File: src/rtl/uart_tx_fifo.sv
// uart_tx_fifo: FIFO-buffered UART transmitter with configurable
// data width, parity and stop bits.
module uart_tx_fifo #(
    parameter int DATA_BITS  = 8,
    parameter int FIFO_DEPTH = 16,
    parameter int BAUD_W     = 16
) (
    input  logic                        clk,
    input  logic                        reset,
    input  logic [BAUD_W-1:0]           baud_div,
    input  logic [1:0]                  parity_mode,
    input  logic                        two_stop,
    input  logic [DATA_BITS-1:0]        tx_data,
    input  logic                        tx_latch,
    output logic                        tx_full,
    output logic                        tx_empty,
    output logic [$clog2(FIFO_DEPTH):0] tx_level,
    output logic                        tx_overflow,
    input  logic                        ovf_clear,
    output logic                        tx_out
);
    localparam int AW = $clog2(FIFO_DEPTH);

    typedef enum logic [2:0] {
        IDLE, START, DATA, PARITY, STOP
    } state_t;

    state_t state, state_n;

    logic [DATA_BITS-1:0] mem [FIFO_DEPTH];
    logic [AW:0]          wr_ptr, rd_ptr;
    logic                 push, pop, fifo_empty;
    logic [DATA_BITS-1:0] head;

    logic [BAUD_W-1:0]    div_q, baud_cnt, div_eff;
    logic [3:0]           bit_cnt;
    logic [DATA_BITS-1:0] shreg;
    logic                 par_en, par_bit, two_q;
    logic                 tick, last_data, last_stop;
    logic                 line_n, busy_q;

    assign tx_level   = wr_ptr - rd_ptr;
    assign tx_full    = tx_level == (AW+1)'(FIFO_DEPTH);
    assign fifo_empty = wr_ptr == rd_ptr;
    assign push       = tx_latch && !tx_full;
    assign head       = mem[rd_ptr[AW-1:0]];
    assign div_eff    = (baud_div == '0) ? BAUD_W'(1) : baud_div;
    assign tick       = baud_cnt == '0;
    assign last_data  = bit_cnt == 4'(DATA_BITS - 1);
    assign last_stop  = bit_cnt == {3'b000, two_q};

    assign pop = !fifo_empty &&
                 (state == IDLE ||
                  (state == STOP && tick && last_stop));

    // busy_q covers the cycle the registered line lags the FSM
    assign tx_empty = fifo_empty && state == IDLE && !busy_q;

    always_ff @(posedge clk) begin
        if (push) mem[wr_ptr[AW-1:0]] <= tx_data;
    end

    always_ff @(posedge clk or negedge reset) begin
        if (!reset) begin
            wr_ptr      <= '0;
            rd_ptr      <= '0;
            tx_overflow <= 1'b0;
        end else begin
            if (push) wr_ptr <= wr_ptr + 1'b1;
            if (pop)  rd_ptr <= rd_ptr + 1'b1;
            if (tx_latch && tx_full) tx_overflow <= 1'b1;
            else if (ovf_clear)      tx_overflow <= 1'b0;
        end
    end

    always_ff @(posedge clk or negedge reset) begin
        if (!reset) state <= IDLE;
        else        state <= state_n;
    end

    always_comb begin
        state_n = state;
        unique case (state)
            IDLE:   if (!fifo_empty) state_n = START;
            START:  if (tick) state_n = DATA;
            DATA:   if (tick && last_data)
                        state_n = par_en ? PARITY : STOP;
            PARITY: if (tick) state_n = STOP;
            STOP:   if (tick && last_stop)
                        state_n = fifo_empty ? IDLE : START;
            default: state_n = IDLE;
        endcase
    end

    always_ff @(posedge clk or negedge reset) begin
        if (!reset) begin
            shreg    <= '0;
            par_bit  <= 1'b0;
            par_en   <= 1'b0;
            two_q    <= 1'b0;
            div_q    <= '0;
            baud_cnt <= '0;
            bit_cnt  <= '0;
        end else if (pop) begin
            shreg    <= head;
            par_bit  <= (^head) ^ (parity_mode == 2'b10);
            par_en   <= parity_mode == 2'b01 ||
                        parity_mode == 2'b10;
            two_q    <= two_stop;
            div_q    <= div_eff;
            baud_cnt <= div_eff;
            bit_cnt  <= '0;
        end else if (state != IDLE) begin
            if (tick) begin
                baud_cnt <= div_q;
                bit_cnt  <= (state_n != state) ?
                            4'd0 : bit_cnt + 4'd1;
                if (state == DATA) shreg <= shreg >> 1;
            end else begin
                baud_cnt <= baud_cnt - 1'b1;
            end
        end
    end

    always_comb begin
        line_n = 1'b1;
        unique case (state)
            START:   line_n = 1'b0;
            DATA:    line_n = shreg[0];
            PARITY:  line_n = par_bit;
            default: line_n = 1'b1;
        endcase
    end

    always_ff @(posedge clk or negedge reset) begin
        if (!reset) begin
            tx_out <= 1'b1;
            busy_q <= 1'b0;
        end else begin
            tx_out <= line_n;
            busy_q <= state != IDLE;
        end
    end

endmodule

File: config.mk
export PLATFORM = asap7
export DESIGN_NAME = uart_tx_fifo
export DESIGN_NICKNAME = d
export VERILOG_FILES = /design/src/rtl/uart_tx_fifo.sv
export SDC_FILE = /design/constraint.sdc
export NUM_CORES = 1
export LEC_CHECK = 0
export BUFFER_PORTS_ARGS = -buffer_cell BUFx2_ASAP7_75t_R
export CORE_ASPECT_RATIO = 1.75
export CORE_MARGIN = 1.5
export CORE_UTILIZATION = 55
export CORNER = TC
export CTS_CLUSTER_SIZE = 25
export DETAILED_ROUTE_END_ITERATION = 10
export PLACE_DENSITY = 0.72
export SLEW_MARGIN = 20
export SYNTH_ARGS = -nofsm -noshare
export SYNTH_HDL_FRONTEND = slang
export SYNTH_SLANG_ARGS = --single-unit
File: constraint.sdc
# times in ps, capacitances in fF
create_clock -name clk -period 690 [get_ports clk]
set_input_delay 172.5 -clock clk [delete_from_list [all_inputs] [get_ports clk]]
set_output_delay 172.5 -clock clk [all_outputs]
set_load 1 [all_outputs]
==> impl_metrics.toml, run 1 <==
[cells_and_area]
fin_nets = 1139
fin_area_um2 = 151
final_util = 0.595
antenna_cells = 0
fin_cells = 1274
drive_gt1_frac = 0.250
n_fill_cell = 1404
area_growth_pct = 6.73

[worst_setup_path]
cp_num_buf_inv = 3
criticalPathCategory = "register to primary output"
crit_family = "adder cells"
startpoint_type = "register"
crit_path_top_delay_cell = "DFFASRHQNx1"
critPathMaxFanout = 26
critical_path_arrival_ps = 420
endpoint_kind = "primary output"
worstPathCellList = "BUFx3 -> INVx1 -> AND2x2 -> FAx1 -> MAJx2 -> MAJx2 -> XNOR2x2 -> AND2x2 -> BUFx2"
critPathRequiredTime_ps = 518
critical_path.max_stage_delay_ps = 55

[clock_network]
clk_path_buf_depth = 2
cts.clk_slew.worst_paths_ps = 17
clk_latency_ps = 88
cts.sink_count = 191
postCtsSetupBuffers = 0
h-tree-depth = 4
ctsRootBufferMaster = "BUFx4"
ctsResizeCount = 0
cts_buffers = 17
holdBufCountCts = 0
cts_tree = "built"

[synthesis]
yosys.area_share.adder = 0.00473
dominantRegCellSynth = "DFFHQNx1"
synthArstFlopShare = 0.330
avgSynthCellArea_um2 = 0.135
synthSimpleGateAreaFrac = 0.222
synth-seq-area-share = 0.431
ys_warn_count = 1
netlist_area_um2 = 142
synth_compound_gate_area_share = 0.226
yosysTopAreaCell = "DFFHQNx1"
ys_ff_latch = 191
synth_comb_area_leader = "compound AO/OA/AOI/OAI gates"
syn_inst = 1050
synth_top_area_frac = 0.263
synth_cell_types = 42
synth-xor-area-share = 0.0418
synth_area_leaders = "DFFHQNx1 (26%), DFFASRHQNx1 (17%), AO21x1 (12%)"

[placement]
dpl_cell_area_um2 = 146
dp_hpwl_um = 1900
globalplace.congestion = 0.565
pre_cts_ws_ps = 164
placedCellCount = 1243
portBuffers = 39

[drt]
ant_nets = 0
dr_wl_m4_um = 163
vias_per_cell = 7.13
dr_wl_m3_um = 1540
dr.pass1.iters = 4
vias = 9078
wl_m2_um = 950
drc_errors = 0
drt-initial-drc-count = 243
routed_wl_um = 2730
wl_per_cell_um = 2.14

[sta]
max_freq_mhz = 1690
setup_viol = 0
slew_viol_final = 0
finClkSkew_ps = 6.47
tns_ps = 0
fin_crit_sh = 0.859
worst_pin_slew_ps = 210
whs_ps = 56.9
setup_ws_ps = 97.1
relSlewSlack = 0.344
rsz0062_at_grt = "false"
period_minus_slack_ps = 593
finalHoldViolCount = 0

[die]
core_um2 = 255
die_w_um = 15.1
die_y_um = 24.2
io_pins = 40
initial_core_util = 0.557
die_area_um2 = 367
rows = 78

[pwr]
power_leakage_nw = 116
p_per_area_mw_per_mm2 = 10200
ir_worst_vdd_uv = 2760
power_mw = 1.54

[global_route]
grt_pass1_vias = 8361
gr-total-overflow = 0
track_usage = 0.0906
grt_start_max_net_pins = 57
grt_first_pass_wirelength_um = 4250

[flow_run]
cap_violations = 0

[hold_path]
hp-class = "register to register"

[outcome]
status = "completed"
==> cell type report <==
| cell class | instances | area, um2 | area share |
|---|---|---|---|
| flip-flops and latches | 191 | 61.2 | 0.404 |
| well taps | 156 | 4.55 | 0.0300 |
| multi-input cells | 704 | 70.2 | 0.464 |
| clock buffers | 24 | 4.96 | 0.0327 |
| inverters | 82 | 3.63 | 0.0240 |
| repair buffers | 47 | 3.60 | 0.0238 |
| clock inverters | 7 | 0.525 | 0.00347 |
| tie cells | 63 | 2.76 | 0.0182 |
==> cells in the final DEF, fill, tap and decap left out, drive strengths merged, types with 6 or more instances in the layout <==
cell type	instances
OR3	18
XNOR2	29
OA211	52
DFFHQN	128
NOR2	157
OA33	6
AO22	7
TIEHI	63
DFFASRHQN	63
OA21	27
INV	89
OAI21	14
AND3	23
AO21	197
OR2	9
XOR2	8
BUF	71
AND2	53
NAND2	63
AOI21	7
AO221	8
==> path summary, 6_finish.rpt <==
check | start | to | slack (ps) | depth (start not counted)
min reg2reg | div_q[7] | div_q[7] | 57 | 1
min in group asynchronous | reset | div_q[2] | 100 | 1
min | div_q[7] | div_q[7] | 57 | 1
max | rd_ptr[0] | tx_full | 97 | 9
max in group asynchronous | reset | tx_out | 441 | 2
max reg2reg | rd_ptr[0] | mem[8][6] | 156 | 12
==> worst reg2reg max path: cells and delay by family (launching register included) <==
family | cells | stage delay, ps
AO/OA/AOI/OAI | 2 | 73
XOR/XNOR | 1 | 43
adder cells (fa/ha/maj) | 3 | 97
buffers and inverters | 2 | 68
flip-flops | 1 | 55
AND/OR/NAND/NOR | 4 | 193
==> synthesized netlist by cell type, drive strengths merged, types with 4 or more instances <==
library cell,count
XNOR2,29
OAI21,14
OA211,52
OA21,27
AO221,8
AO21,197
AND5,5
OR2,9
BUF,72
XOR2,8
INV,82
OA33,6
NAND2,63
AOI21,7
AND2,53
OR3,18
AO32,4
DFFASRHQN,63
DFFHQN,128
AO22,7
AND3,23
AND4,5
NOR2,157
OR4,5
==> layer usage <==
metal,track usage,share of wire,vias to the layer above
M1,-,-,3559
M2,0.179,0.35,5091
M3,0.211,0.56,371
M4,0.0209,0.060,57
M5,0.0253,0.027,0
M6,0,0,0
M7,0,0,-
==> flip-flops by register name (all words and copies together), names as in the netlist, 3 cells and up <==
name and count:
baud_cnt 16, bit_cnt 4, div_q 16, mem 128
rd_ptr 5, shreg 8, state 3, wr_ptr 5
==> kinds of logic after synthesis <==
kind of cell,Yosys count
other,1
AO/OA/AOI/OAI,323
adder cells (fa/ha/maj),4
AND/OR/NAND/NOR,340
buffers and inverters,154
XOR/XNOR,37
flip-flops,191
==> power by group <==
part | internal [mW] | switching, mW | leakage (nW)
sequential | 0.552 | 0.116 | 40.6
clock | 0.153 | 0.119 | 7.98
combinational | 0.356 | 0.243 | 67.8
No activity file was read; power rests on OpenSTA's default activity.
==> inputs of run 2 (changes only) <==
- RECOVER_POWER: unset -> 50
==> run 2 against run 1 <==
Against the previous run:
- global-route usage did not move
- sequential share of layout area rose by 0.33 points
- first-iteration DRC count fell by 7.8%
- die area did not move
- clock skew rose by 0.23 ps
- flip-flop and latch count did not move
- combinational power fell by 0.7%
- worst hold slack got worse by 0.35 ps
- maximum frequency fell by 3.1%
- sequential power barely moved
- total power fell by 0.40%
- critical endpoint unchanged
==> impl_metrics.toml, run 2 (synthesis results as in run 1) <==
[outcome]
status = "completed"

[clock_network]
clk_latency_ps = 89
holdBufCountCts = 0
cts.clk_slew.worst_paths_ps = 17
ctsResizeCount = 0
cts_tree = "built"
cts_buffers = 17
postCtsSetupBuffers = 0
clk_path_buf_depth = 2
h-tree-depth = 4
cts.sink_count = 191
ctsRootBufferMaster = "BUFx4"

[worst_setup_path]
r2r_end = "baud_cnt[13]"
startpoint_type = "register"
worstSetupStartpoint = "rd_ptr[0]"
rrSetupSlack_ps = 90
critical_path.max_stage_delay_ps = 60
rr_startpoint = "baud_cnt[0]"
cp_num_buf_inv = 3
crit_family = "buffers and inverters"
critPathRequiredTime_ps = 518
endpoint_kind = "primary output"
critical_path_arrival_ps = 439
criticalPathCategory = "register to primary output"
crit_path_top_delay_cell = "BUFx2"
crit_end = "tx_full"
reg2reg_depth = 8
worstPathCellList = "BUFx2 -> INVx1 -> AND2x2 -> FAx1 -> MAJx2 -> MAJx2 -> XNOR2x2 -> AND2x2 -> BUFx2"
crit_cells = 9
critPathMaxFanout = 26

[drt]
ant_nets = 0
vias = 9027
drc_errors = 0
dr.pass1.iters = 4
routed_wl_um = 2720
drt-initial-drc-count = 224
wl_per_cell_um = 2.13
vias_per_cell = 7.09

[sta]
relSlewSlack = 0.351
rsz0062_at_grt = "false"
setup_viol = 0
finalHoldViolCount = 0
tns_ps = 0
finClkSkew_ps = 6.70
slew_viol_final = 0
worst_pin_slew_ps = 208
period_minus_slack_ps = 612
fin_crit_sh = 0.886
max_freq_mhz = 1640

[cells_and_area]
multiInputGateArea_um2 = 69.1
antenna_cells = 0
area_growth_pct = 5.88
layout_commonest_cell = "AO21x1"
drive_gt1_frac = 0.244
fin_nets = 1139
mostFrequentLayoutCells = "AO21x1 (193), NOR2x1 (156), DFFHQNx1 (128)"
largest_register_ffs = 128
register_area_um2 = 61.2
n_fill_cell = 1414

[die]
die_w_um = 15.1
die_y_um = 24.2
io_pins = 40
core_um2 = 255
die_area_um2 = 367
initial_core_util = 0.557
rows = 78

[pwr]
swShare = 0.309
pwr-share-clk = 0.178
seqPwrFrac = 0.435
power_mw = 1.53
p_int_mw = 1.06
power.switching_uw = 474
p_per_area_mw_per_mm2 = 10200
power_leakage_nw = 114
ir_worst_vdd_uv = 2750
combPwrFrac = 0.388

[global_route]
grt_start_max_net_pins = 57
track_usage = 0.0906
grt_pass1_vias = 8361
gr-total-overflow = 0
grt_first_pass_wirelength_um = 4250

[placement]
dp_hpwl_um = 1900
portBuffers = 39
globalplace.congestion = 0.565

[flow_run]
cap_violations = 0

[hold_path]
hp-class = "register to register"
run 2: cell types whose count changed in the layout (fill, tap and decap cells not counted):
cell	before	now
AND2x4	9	0
AND5x2	4	1
AND5x1	1	4
AND4x2	3	1
AND3x1	21	23
AND2x2	44	53
BUFx6f	1	0
BUFx3	7	5
AND4x1	2	4
AND3x2	2	0
BUFx2	40	43
run 2: metal layers:
metal / routed length (um) / global-route usage / vias to the layer above
M1: - / - / 3559
M2: 943 / 0.179 / 5067
M3: 1530 / 0.211 / 352
M4: 171 / 0.0209 / 49
M5: 70 / 0.0253 / 0
M6: 0 / 0 / 0
M7: 0 / 0 / -
run 2: final cells by class:
cell class,count,area share
multi-input cells,704,0.460
tie cells,63,0.0183
repair buffers,47,0.0233
clock buffers,24,0.0330
well taps,156,0.0303
flip-flops and latches,191,0.407
inverters,82,0.0242
clock inverters,7,0.00349
run 2: worst reg2reg max path: stages, from the launching register on:
cell         delay, ps
DFFASRHQNx1         77
AND5x1              59
AND5x1              63
AND2x2              60
AND5x1              59
OA21x2              76
BUFx2               96
AO221x1             68
OA21x2              23
run 2: power by group through the flow:
| stage | Sequential (mW) | Clock, mW | Combinational [mW] |
|---|---|---|---|
| 2_1_floorplan | 0.659 | 0 | 0.558 |
| 3_3_place_gp | 0.678 | 0 | 0.592 |
| 3_5_place_dp | 0.678 | 0 | 0.597 |
| 4_1_cts | 0.668 | 0.275 | 0.600 |
| 5_1_grt | 0.675 | 0.284 | 0.623 |
| 6_report | 0.666 | 0.272 | 0.595 |
run 2: worst min-delay path by stage:
stage / to / depth (start not counted) / slack (ps) / startpoint
6_report: div_q[7] / 1 / 57 / div_q[7]
5_1_grt: div_q[7] / 1 / 58 / div_q[7]
2_1_floorplan: div_q[7] / 1 / 54 / div_q[7]
3_5_place_dp: div_q[7] / 1 / 57 / div_q[7]
4_1_cts: div_q[7] / 1 / 57 / div_q[7]
3_3_place_gp: div_q[7] / 1 / 56 / div_q[7]
run 2: metrics by stage:
step	setup slack, ps	hold slack [ps]	cells	utilization	cell area (um2)
after floorplan	157	54.1	1112	-	145
after detailed placement	164	57.1	1243	0.573	146
after CTS	96.2	56.7	1274	0.595	151
final	78.5	56.6	1274	0.590	150
after global placement	168	55.6	1243	0.573	146
after global routing	58.9	58.2	1274	0.590	150
==> inputs of run 3 (changes only) <==
- CORE_ASPECT_RATIO: 1.75 -> 0.7
==> run 3 against run 2 <==
Against the previous run:
- register-to-register slack improved by 41 ps
- global-route usage increased by 0.070 points
- critical endpoint is now tx_empty
- critical path depth decreased by 3
- cell count decreased by 4.6%
==> impl_metrics.toml, run 3 (synthesis results as in run 1) <==
[sta]
setup_ws_ps = 93.9
relSlewSlack = 0.295
finalHoldViolCount = 0
slew_viol_final = 0
period_minus_slack_ps = 596
rsz0062_at_grt = "false"
whs_ps = 56.8
tns_ps = 0
fin_crit_sh = 0.864
finClkSkew_ps = 7.02
worst_pin_slew_ps = 226
setup_viol = 0
max_freq_mhz = 1680

[die]
core_um2 = 254
io_pins = 40
initial_core_util = 0.560
die_y_um = 16.4
die_area_um2 = 365
die_w_um = 22.2
rows = 49

[cells_and_area]
area_growth_pct = 5.19
antenna_cells = 0
fin_nets = 1138
largest_register_ffs = 128
mostFrequentLayoutCells = "AO21x1 (193), NOR2x1 (156), DFFHQNx1 (128)"
layout_commonest_cell = "AO21x1"
drive_gt1_frac = 0.246

[drt]
dr.pass1.iters = 4
wl_per_cell_um = 2.22
vias_per_cell = 7.60
vias = 9241
ant_nets = 0
drt-initial-drc-count = 224
drc_errors = 0
routed_wl_um = 2710

[clock_network]
cts_buffers = 17
h-tree-depth = 4
clk_latency_ps = 87
postCtsSetupBuffers = 0
holdBufCountCts = 0
cts_tree = "built"
ctsRootBufferMaster = "BUFx4"
ctsResizeCount = 0
cts.sink_count = 191
clk_path_buf_depth = 2
cts.clk_slew.worst_paths_ps = 18

[global_route]
m3_usage = 0.150
grt_use_m2 = 0.262
use_m4 = 0.0222
gr-total-overflow = 0
grt_start_max_net_pins = 70
track_usage = 0.0913
grt.busiest_layer = "M2"
grt_first_pass_wirelength_um = 4230
grt_pass1_vias = 7892

[worst_setup_path]
criticalPathCategory = "register to primary output"
critical_path_arrival_ps = 424
critPathRequiredTime_ps = 518
startpoint_type = "register"
critPathMaxFanout = 14
endpoint_kind = "primary output"

[placement]
portBuffers = 39
globalplace.congestion = 0.583
pre_cts_ws_ps = 171
dp_hpwl_um = 1830

[pwr]
p_per_area_mw_per_mm2 = 10400
power_mw = 1.56
ir_worst_vdd_uv = 3810
power_leakage_nw = 115

[outcome]
status = "completed"

[hold_path]
hp-class = "register to register"

[flow_run]
cap_violations = 0
==> run 3: changes by cell type in the layout (fill, tap and decap cells not counted) <==
cell and change:
AND4x1 -1, AND2x2 -2, INVx6 +1, AND3x2 +1, AND4x2 +1, BUFx10 -1, INVx5 +1, BUFx24 +1
AND3x1 -1, INVx3 -2, INVx2 -1, CKINVDCx8 +1, AND2x4 +2
==> run 3: through the flow <==
step / cells / utilization / instance area, um2
2_1_floorplan: 1112 / - / 145
3_3_place_gp: 1184 / 0.568 / 144
3_5_place_dp: 1184 / 0.568 / 144
4_1_cts: 1216 / 0.593 / 150
5_1_grt: 1216 / 0.589 / 149
6_report: 1216 / 0.589 / 149
==> run 3: cell type report <==
class	instances	area, um2
Timing Repair Buffer	46	3.43
Clock buffer	25	5.26
Multi-Input combinational cell	704	69.3
Tie cell	63	2.76
Fill cell	1344	104
Inverter	82	3.63
Sequential cell	191	61.2
Tap cell	98	2.86
Clock inverter	7	0.860
==> run 3: path summary, 6_finish.rpt <==
kind / slack (ps) / cells past startpoint / end / from
setup reg to reg: 131 / 8 / baud_cnt[13] / baud_cnt[0]
hold reg to reg: 57 / 1 / div_q[7] / div_q[7]
setup / recovery: 94 / 6 / tx_empty / rd_ptr[3]
min in group asynchronous: 96 / 1 / wr_ptr[1] / reset
max in group asynchronous: 442 / 2 / baud_cnt[12] / reset
hold / removal: 57 / 1 / div_q[7] / div_q[7]
==> run 3: layer usage <==
layer | wire length (um) | part of all wire
M2 | 1240 | 0.46
M6 | 0 | 0
M7 | 0 | 0
M5 | 36 | 0.013
M4 | 307 | 0.11
M3 | 1120 | 0.41
==> run 3: power breakdown <==
group	internal [mW]	leakage [nW]	switching (mW)
Combinational	0.355	66.1	0.243
Clock	0.165	8.75	0.127
Sequential	0.552	40.6	0.114
==> run 3: critical path: stages, from the launching register on <==
cell         delay [ps]
DFFASRHQNx1         108
XOR2x2               49
OR4x1                39
OR2x2                28
NOR2x1               52
AND2x2               38
BUFx2                19
